--- src/rtl/serial_add_seq.sv ---
// serial_add_seq
//   Bit-serial adder sequencer. Adds two WIDTH-bit operands plus a carry-in
//   with one shared single-bit full adder, one bit per clock, LSB first.
//   A start/busy/done handshake sequences each operation.
//
// Parameters
//   WIDTH  operand/sum width in bits (1..32)
//
// Ports
//   clk    in   1      rising-edge clock
//   rst    in   1      synchronous active-high reset
//   start  in   1      request, sampled only while idle
//   a, b   in   WIDTH  operands, captured when start is accepted
//   cin    in   1      carry-in, captured when start is accepted
//   busy   out  1      high while bits are being processed
//   done   out  1      one-cycle pulse when sum/cout have just been updated
//   sum    out  WIDTH  last completed sum (held between operations)
//   cout   out  1      last completed carry-out (held between operations)

module serial_add_seq #(
  parameter int WIDTH = 8
) (
  input  logic             clk,
  input  logic             rst,
  input  logic             start,
  input  logic [WIDTH-1:0] a,
  input  logic [WIDTH-1:0] b,
  input  logic             cin,
  output logic             busy,
  output logic             done,
  output logic [WIDTH-1:0] sum,
  output logic             cout
);

  localparam int CNT_W = (WIDTH > 1) ? $clog2(WIDTH) : 1;
  localparam logic [CNT_W-1:0] LAST_BIT = CNT_W'(WIDTH - 1);

  typedef enum logic [1:0] {
    IDLE = 2'd0,
    RUN  = 2'd1,
    DONE = 2'd2
  } state_t;

  state_t           r_state;
  state_t           w_state_nxt;
  logic [WIDTH-1:0] r_a_sh;
  logic [WIDTH-1:0] r_b_sh;
  logic [WIDTH-1:0] r_psum;
  logic             r_carry;
  logic [CNT_W-1:0] r_cnt;
  logic [WIDTH-1:0] r_sum;
  logic             r_cout;

  logic [1:0]       w_fa;
  logic [WIDTH:0]   w_psum_ext;
  logic [WIDTH-1:0] w_psum_nxt;
  logic             w_last;

  // Single-bit full adder cell: returns {carry_out, sum_bit}.
  function automatic logic [1:0] fa(input logic x, input logic y, input logic ci);
    fa = {(x & y) | (x & ci) | (y & ci), x ^ y ^ ci};
  endfunction

  assign w_fa       = fa(r_a_sh[0], r_b_sh[0], r_carry);
  // New sum bit enters at the MSB; after WIDTH shifts bit 0 lands at index 0.
  // Building it through a WIDTH+1 vector keeps the slice legal for WIDTH=1.
  assign w_psum_ext = {w_fa[0], r_psum};
  assign w_psum_nxt = w_psum_ext[WIDTH:1];
  assign w_last     = (r_cnt == LAST_BIT);

  always_comb begin
    w_state_nxt = IDLE;
    unique case (r_state)
      IDLE:    w_state_nxt = start ? RUN : IDLE;
      RUN:     w_state_nxt = w_last ? DONE : RUN;
      DONE:    w_state_nxt = IDLE;
      default: w_state_nxt = IDLE;
    endcase
  end

  always_ff @(posedge clk) begin
    if (rst) r_state <= IDLE;
    else     r_state <= w_state_nxt;
  end

  // Operand shifters, carry, bit counter and result registers. The result
  // registers only move on the final bit edge, so they hold across later ops.
  always_ff @(posedge clk) begin
    if (rst) begin
      r_a_sh  <= '0;
      r_b_sh  <= '0;
      r_psum  <= '0;
      r_carry <= 1'b0;
      r_cnt   <= '0;
      r_sum   <= '0;
      r_cout  <= 1'b0;
    end else begin
      unique case (r_state)
        IDLE: begin
          if (start) begin
            r_a_sh  <= a;
            r_b_sh  <= b;
            r_psum  <= '0;
            r_carry <= cin;
            r_cnt   <= '0;
          end
        end
        RUN: begin
          r_a_sh  <= r_a_sh >> 1;
          r_b_sh  <= r_b_sh >> 1;
          r_psum  <= w_psum_nxt;
          r_carry <= w_fa[1];
          r_cnt   <= r_cnt + CNT_W'(1);
          if (w_last) begin
            r_sum  <= w_psum_nxt;
            r_cout <= w_fa[1];
          end
        end
        default: ;
      endcase
    end
  end

  assign busy = (r_state == RUN);
  assign done = (r_state == DONE);
  assign sum  = r_sum;
  assign cout = r_cout;

endmodule

--- config.mk ---
export PLATFORM = ihp-sg13g2
export DESIGN_NAME = serial_add_seq
export DESIGN_NICKNAME = d
export VERILOG_FILES = /design/src/rtl/serial_add_seq.sv
export SDC_FILE = /design/constraint.sdc
export NUM_CORES = 1
export LEC_CHECK = 0
export ABC_AREA = 1
export BUFFER_PORTS_ARGS = -buffer_cell sg13g2_buf_2
export CAP_MARGIN = 10
export CORE_ASPECT_RATIO = 1.2
export CORE_UTILIZATION = 59
export DETAILED_ROUTE_END_ITERATION = 10
export HOLD_SLACK_MARGIN = 0.12
export PLACE_DENSITY = 0.86
export SLEW_MARGIN = 20
export SYNTH_ARGS = -nofsm -noshare
export SYNTH_HDL_FRONTEND = slang
export SYNTH_SLANG_ARGS = --single-unit
--- constraint.sdc ---
create_clock -name clk -period 1.3 [get_ports clk]
set_input_delay 0.065 -clock clk [delete_from_list [all_inputs] [get_ports clk]]
set_output_delay 0.065 -clock clk [all_outputs]
set_load 0.1 [all_outputs]
* Yosys cells after proc, flatten, opt, wreduce, memory -nomap -nowiden
Index checks and enable logic that the tools add are counted.
Word-level totals: register bits after elaboration 39, output and inout port bits 11, logic and storage cells 37
Cells by class: add/subtract/negate cells 1, muxes and demuxes 13, bitwise logic cells 7, equality and inequality tests 4, reduce and logical (&&, ||, !) cells 4
Operators with widths (count):
- case mux 8 bit (2 select lines) | 3
- two-way mux 8 bit | 3
- case mux 3 bit (2 select lines) | 1
- case mux 2 bit (2 select lines) | 1
- AND reduction 2 bit | 2
- adder 3 x 1 -> 3 bit, second input constant | 1
- bitwise AND 1 bit | 3
- equality test 3 bit, second input constant | 1
- two-way mux 3 bit | 1
- equality test 2 x 1 -> 1 bit, second input constant | 1
- equality test 2 bit, second input constant | 1
- zero test 2 bit | 1
- two-way mux 1 bit | 2
- two-way mux 2 bit | 1
- inequality test 2 bit, second input constant | 1
- OR 1 bit | 2
- case mux 1 bit (2 select lines) | 1
- nonzero test 2 bit | 1
- bitwise XOR 1 bit | 2

* Longest topological paths before layout
Gate-level depths: netlist of the first run.
depth in word-level cells 4, gate-level depth with buffers 7, depth with buffers taken out 6

* Worst setup path before layout of the first run
OpenSTA, ideal clock, no wires.
kind register -> register, start register r_state[0], end register r_a_sh[4], period minus slack after synthesis 928 ps, cell stages (with the launch flop) 6, buffers on the path 1, setup slack 372 ps, arrival 801 ps, cells stage by stage dfrbpq_1 -> nand2_2 -> inv_2 -> buf_2 -> a22oi_1 -> a21oi_1
On the way: cells in the longest elaborated chain, start to end 3, elaborated cells between the ends (all ways) 6
Ends and longest elaborated chain:
- start, declared | line 44 | state_t r_state;
- start signal, assigned | line 83 | else r_state <= w_state_nxt;
- equality test 2 x 1 -> 1 bit *
- net busy | line 29 | output logic busy,
- nonzero test 2 bit (no source line)
- AND reduction 2 bit (no source line)
- end signal, assigned | line 109 | r_a_sh <= r_a_sh >> 1;
- end, declared | line 46 | logic [WIDTH-1:0] r_a_sh;
Mark *: on every way through the listed nets, which the timed path passes. The rest lies on a longest branch. A chain may end at the register's enable or synchronous reset.

* Final worst setup path of the first run
start register r_state[0], end register r_a_sh[0]
On the way: cells in the longest elaborated chain, start to end 3, elaborated cells between the ends (all ways) 6
Ends and longest elaborated chain:
- equality test 2 x 1 -> 1 bit / zero test 2 bit (equally long branches) | line 98 | unique case (r_state)
- nonzero test 2 bit (no source line) / inequality test 2 bit (equally long branches)
- AND reduction 2 bit (no source line)
Several ways; a longest one is shown, not always the timed one.

==> summary.md, run 1 <==
| Metric | Value |
|---|---|
| Area leader, netlist | dfrbpq_1 |
| Crit start category | register |
| Slowest cell on the critical path | dlygate4sd3_1 |
| Largest family of logic cells by synthesized area | compound AO/OA/AOI/OAI gates |
| Diodes inserted | 0 |
| Ranking of synthesized cells by area | dfrbpq_1 (60%), a22oi_1 (7.7%), a21oi_1 (7.1%) |
| Count leader, synth | dfrbpq_1 |
| Full die area | 0.0115 mm² |
| Fin area | 0.00408 mm² |
| Sequential share of the synthesized area | 60.4% |
| Final Hold Violating Endpoints | 0 |
| Relative slew slack | 91.3% |
| Clk_skew | around 0.0063 ns |
| Max-fanout violation count | 0 |
| NumNets Final | 301 |
| CP max FO | 6 |
| Setup Crit Path Kind | reg -> reg |
| Tapcells | 0 |
| Die height | 114 µm |
| DP HPWL | 4080 µm |
| Synth warn | 1 |
| DR vias/cell | 5.51 |
| Root Buffer | buf_4 |
| Synth top area share | about three fifths |
| # setup viols final | 0 |
| CP arrival | 1.30 ns |
| GP Congestion | slightly above 0.5 |
| CTS Sinks | 38 |
| Dpl cell area | 0.00361 mm² |
| Yosys cell types | 21 |
| DRC Markers | 0 |
| Req. time, crit path | 1.40 ns |
| F_max | 0.830 GHz |
| Compound-Gate Fraction of Synth Area | 18.0% |
| Maxcap violations | 0 |
| Status | completed |
| Worst hold start | start |
| Hold Path Class | in -> reg |
| Core area | between 0.004 and 0.005 mm² |
| Crit path cell chain | nand2_2, inv_2, buf_1, a22oi_1, a21oi_1, dlygate4sd3_1 |
| DRT Pass-1 Iters | 4 |
| Reg-to-Reg Start | r_state[0] |
| # rows | 20 |
| Minimum clock period | roughly 1.2 ns |
| RSZ-0062 raised after global routing | no |
| Starting Density | 62.5% |
| Seq cells post-synth | 38 |
| Die width | 101 µm |
| Mux contribution to synthesized area | 0% |
| Worst Tran Pin Value | ~0.22 ns |
| Share of layout cells above drive strength 1 | between 10% and 20% |
| Gr ovfl total | 0 |
| Simple-gate area share of the yosys netlist | 14.4% |
| Iter 0 DRT Violations | 103 |
| Routed vias | 1548 |
| Routed wirelength normalized by instance count | 20.7 µm |
| Commonest cells in the synthesized netlist | dfrbpq_1 (38), nand2_1 (26), a21oi_1 (24) |
| Total GRT Usage | under 10% |
| CP bufs+invs | 3 |
| XOR/XNOR share of the synthesized area | 0.471% |
| CP Launch Point | r_state[0] |
| Pwr/cell area | 570 mW/mm² |
| TNS Setup | 0 ns |
| ANT nets after route | 0 |
| First-pass GRT wire length | around 9600 µm |
| CP Capture Type | register |
| Reg clk slew, reported paths | 0.04 ns |
| Area Overhead vs Synth | 32.1% |
| Buffers on Ports | 30 |
| Post-Route WL | 5820 µm |
| Number of global-route vias before repair | roughly 1600 |
| Max VDD drop | 0.00388 V |
| Clk Latency, worst-skew pair | 0.21 ns |
| Largest net degree at the start of global routing | 9 |
| Period utilization | 92.6% |
| Final Util | a little over 80% |
| Crit path max-delay family | buffers and inverters |
| Post-Syn Area | between 0.003 and 0.004 mm² |
| Gates resized, CTS repair | 0 |
| Ys flop type | dfrbpq_1 |
| CTS tree | built |
| Ports | 31 |
| Cell count after synthesis | 177 |
| H-tree Lvls | 3 |
| CTS Buffer Depth | 2 |
| Slew Limit Fails | 0 |
| Leakage | 74.9 nW |
| CTS Buf Count | 9 |
| Syn avg cell area | 17.4 µm² |
| Initial antenna violation count | 0 |
| WHS | roughly 0.28 ns |
| Max incr delay on CP | 0.38 ns |
## worst register-to-register path: cells and delay by family (launching register included)
| family | cells | stage delay (ns) |
|---|---|---|
| simple gates | 1 | 0.10 |
| compound gates | 2 | 0.16 |
| buf+inv | 3 | 0.60 |
| flops | 1 | 0.23 |
## sequential cells by signal, summed over array words and instances (netlist names)
signal,cells
cout,1
r_a_sh,8
r_b_sh,8
r_carry,1
r_cnt,3
r_psum,7
r_state,2
sum,8
## layout make-up
class	count	area, µm²
Timing Repair Buffer	67	704
Fill cell	209	860
Multi-Input combinational cell	114	1010
Tie cell	38	276
Sequential cell	38	1860
Inverter	13	78.0
Clock inverter	2	10.9
Clock buffer	9	131
## stage by stage
| stage | power, W | worst slack (ns) | instances |
|---|---|---|---|
| global placement | 0.00178 | 0.370 | 248 |
| CTS | 0.00232 | 0.0725 | 277 |
| detailed placement | 0.00179 | 0.349 | 248 |
| finish | 0.00232 | 0.0956 | 281 |
| global route | 0.00240 | 0.0271 | 281 |
| floorplan | 0.00175 | 0.372 | 214 |
## worst paths after layout
check / endpoint / slack [ns] / cells past startpoint
max: r_a_sh[0] / 0.1 / 6
min: r_b_sh[3] / 0.28 / 6
max reg2reg: r_a_sh[0] / 0.1 / 6
min reg2reg: sum[1] / 0.29 / 2
## metal layers
layer / share of wire [%] / track usage [%] / wire [µm]
Metal2: 58 / 23.5 / 3360
Metal3: 39 / 9.66 / 2280
Metal4: 3.2 / 0 / 188
Metal5: 0 / 0 / 0
## power by group
part           switching [W]  internal [W]
sequential         0.0000163       0.00162
combinational      0.0000954     0.0000793
clock               0.000252      0.000258
total               0.000364       0.00196
## cells in the final DEF (no fill, tap or decap), drive strengths merged
master       instances
and2                 1
tiehi               38
nand2               28
a21oi               24
or2                  1
nor2b                2
buf                 58
nor3                 2
dfrbpq              38
inv                 15
xnor2                1
o21ai               11
dlygate4sd3         18
nor2                17
a22oi               22
nand3                5
## what timing repair did
item | 4_1_cts | 5_1_grt
hold endpoints to repair | 20 | 0
endpoints found under the setup margin | 0 | 1
setup buffers | 0 | 4
hold buffers | 18 | 0
## cells by family (layout without fill, tap and decap cells)
| logic type | after synthesis | in the layout |
|---|---|---|
| AOI/OAI and AO/OA | 57 | 57 |
| xor gates and xnor gates | 1 | 1 |
| buffers and inverters | 24 | 91 |
| DFF | 38 | 38 |
| other | 1 | 38 |
| and+or+nand+nor | 56 | 56 |
(Power assumes the default switching activity.)
==> run 2, diff against run 1 <==
--- a/config.mk
+++ b/config.mk
@@ -13,6 +13,7 @@
 export DETAILED_ROUTE_END_ITERATION = 10
 export HOLD_SLACK_MARGIN = 0.12
 export PLACE_DENSITY = 0.86
+export SETUP_SLACK_MARGIN = 0.1
 export SLEW_MARGIN = 20
 export SYNTH_ARGS = -nofsm -noshare
 export SYNTH_HDL_FRONTEND = slang
==> run 2 against run 1 <==
Against the previous run: sequential cell count stayed put; hold slack worse by 0.075 ns; non-clock buffer count is 4 lower; first-iteration DRC count is 13% lower; clock-buffer cell count stayed put; die area stayed put; via count is 4.6% lower; final area is 0.58% lower; clock skew hardly changed; critical path type is now reg -> out; largest cell class unchanged; largest power group unchanged.
==> summary.md, run 2 (synthesized netlist as in run 1, its figures left out) <==
| Metric | Value |
|---|---|
| Post CTS Setup Buffer Count | 0 |
| FF/Latch Area | 0.00186 mm² |
| CTS Sinks | 38 |
| # setup viols final | 0 |
| Buffers on Ports | 30 |
| RSZ-0062 raised after global routing | no |
| CP arrival | roughly 1.0 ns |
| Hold Path Class | in -> reg |
| DRC Markers | 0 |
| Gr ovfl total | 0 |
| Initial antenna violation count | 0 |
| ANT nets after route | 0 |
| Clk_skew | 0.00648 ns |
| DRT Pass-1 Iters | 4 |
| CP max FO | 8 |
| DR vias/cell | around 5.3 |
| Total GRT Usage | 7.56% |
| Wl on Metal2 | 3200 µm |
| Die height | 114 µm |
| WL Metal3 | 2240 µm |
| Largest net degree at the start of global routing | 9 |
| Ports | 31 |
| Relative slew slack | 89.5% |
| Maxcap violations | 0 |
| Clk Latency, worst-skew pair | 0.21 ns |
| Minimum clock period | 1.08 ns |
| Routed vias | 1477 |
| GP Congestion | around 0.51 |
| Status | completed |
| Most frequent cells in the layout | dfrbpq_1 (38), tiehi (38), buf_2 (29) |
| CP Capture Type | output port |
| Tapcells | 0 |
| Clock share of power | 22.1% |
| Pwr/cell area | 574 mW/mm² |
| Post-Route WL | 5650 µm |
| Sequential share of power | 70.5% |
| Worst Tran Pin Value | 0.262 ns |
| Multi-input combinational cell area | around 0.0010 mm² |
| Reg-to-Reg Start | r_state[0] |
| Core area | 0.00494 mm² |
| Period utilization | 82.7% |
| Area Overhead vs Synth | 31.4% |
| Internal Dissipation | 0.00196 W |
| Root Buffer | buf_4 |
| CTS tree | built |
| Hold Path Depth | 5 |
| TNS Setup | 0 ns |
| DP HPWL | 4080 µm |
| Die width | 101 µm |
| Diodes inserted | 0 |
| Metal4 wire len | slightly above 200 µm |
| Reg2reg end | r_cnt[1] |
| # rows | 20 |
| Share of layout cells above drive strength 1 | 16.6% |
| First-pass GRT wire length | 9450 µm |
| Number of fillers in the final layout | 203 |
| Reg clk slew, reported paths | 0.04 ns |
| Final Hold Violating Endpoints | 0 |
| Reg2Reg Setup Slack | 0.29 ns |
| Leakage | 77.8 nW |
| H-tree Lvls | 3 |
| F_max | 0.930 GHz |
| Comb power frac | 7.4% |
| CTS Buf Count | 9 |
| Crit start category | register |
| CTS Buffer Depth | 2 |
| Starting Density | 62.5% |
| Hold path endpoint | r_a_sh[5] |
| Sw Share | 15.7% |
| Full die area | 0.0115 mm² |
| NumNets Final | 297 |
| Setup Crit Path Kind | reg -> out |
| Worst Reg-to-Reg Cells | 5 |
| Max VDD drop | 0.00422 V |
| Number of global-route vias before repair | 1521 |
| Final Util | 82.1% |
| Routed wirelength normalized by instance count | 20.4 µm |
| P_sw | 0.000366 W |
| Slew Limit Fails | 0 |
| Req. time, crit path | 1.24 ns |
| Max-fanout violation count | 0 |
| Worst hold start | start |
| Iter 0 DRT Violations | 90 |
-- run 2: changes by cell type in the layout (fill, tap and decap cells not counted), sizes merged --
cell and delta:
buf -4
-- run 2: area by class of cell --
cell class                 instances  share of cell area (%)
sequential                        38                    45.9
multi-input combinational        114                    25.0
timing repair buffer              63                    16.8
tie                               38                    6.81
clock buffer                       9                    3.22
inverter                          13                    1.93
clock inverter                     2                   0.269
-- run 2: worst max-delay path by stage --
stage | start | end | slack (ns)
floorplan | r_state[0] | r_a_sh[4] | 0.37
CTS | r_state[0] | busy | 0.17
finish | r_state[0] | busy | 0.22
global route | r_state[0] | busy | 0.13
global placement | r_state[0] | sum[1] | 0.37
detailed placement | r_state[0] | r_cnt[1] | 0.35
-- run 2: worst max-delay path, cell delays in order, from the launching register on --
cell and delay (ns):
dfrbpq_1 0.24, nand2_2 0.10, inv_2 0.08, buf_1 0.17
buf_4 0.21
-- run 2: power by group through the flow --
| stage | logic [W] | clock network, W | registers [W] |
|---|---|---|---|
| finish | 0.000171 | 0.000514 | 0.00164 |
| global route | 0.000189 | 0.000564 | 0.00164 |
| CTS | 0.000163 | 0.000521 | 0.00164 |
| detailed placement | 0.000130 | 0 | 0.00166 |
| global placement | 0.000128 | 0 | 0.00166 |
| floorplan | 0.0000935 | 0 | 0.00165 |
-- run 2: timing repair --
| item | 4_1_cts | 5_1_grt |
|---|---|---|
| setup endpoints to repair | 0 | 1 |
| gates resized for setup | 0 | 1 |
| hold buffers | 18 | 0 |
| hold endpoints to repair | 20 | 0 |
-- run 2: through the flow --
| step | hold slack (ns) | cell area (µm²) | total power, W | setup slack [ns] | cells |
|---|---|---|---|---|---|
| 5_1_grt | 0.221 | 4050 | 0.00239 | 0.125 | 277 |
| 3_3_place_gp | 0.250 | 3610 | 0.00178 | 0.370 | 248 |
| 2_1_floorplan | 0.179 | 3350 | 0.00175 | 0.372 | 214 |
| 3_5_place_dp | 0.256 | 3610 | 0.00179 | 0.349 | 248 |
| 4_1_cts | 0.199 | 4050 | 0.00232 | 0.169 | 277 |
| 6_report | 0.209 | 4050 | 0.00232 | 0.225 | 277 |
-- run 2: metal layers --
metal / global-route usage (%) / part of all wire [%] / vias up
Metal5: 0 / 0 / -
Metal4: 0 / 3.6 / 0
Metal3: 9.47 / 40 / 32
Metal1: - / - / 796
Metal2: 23.2 / 57 / 649
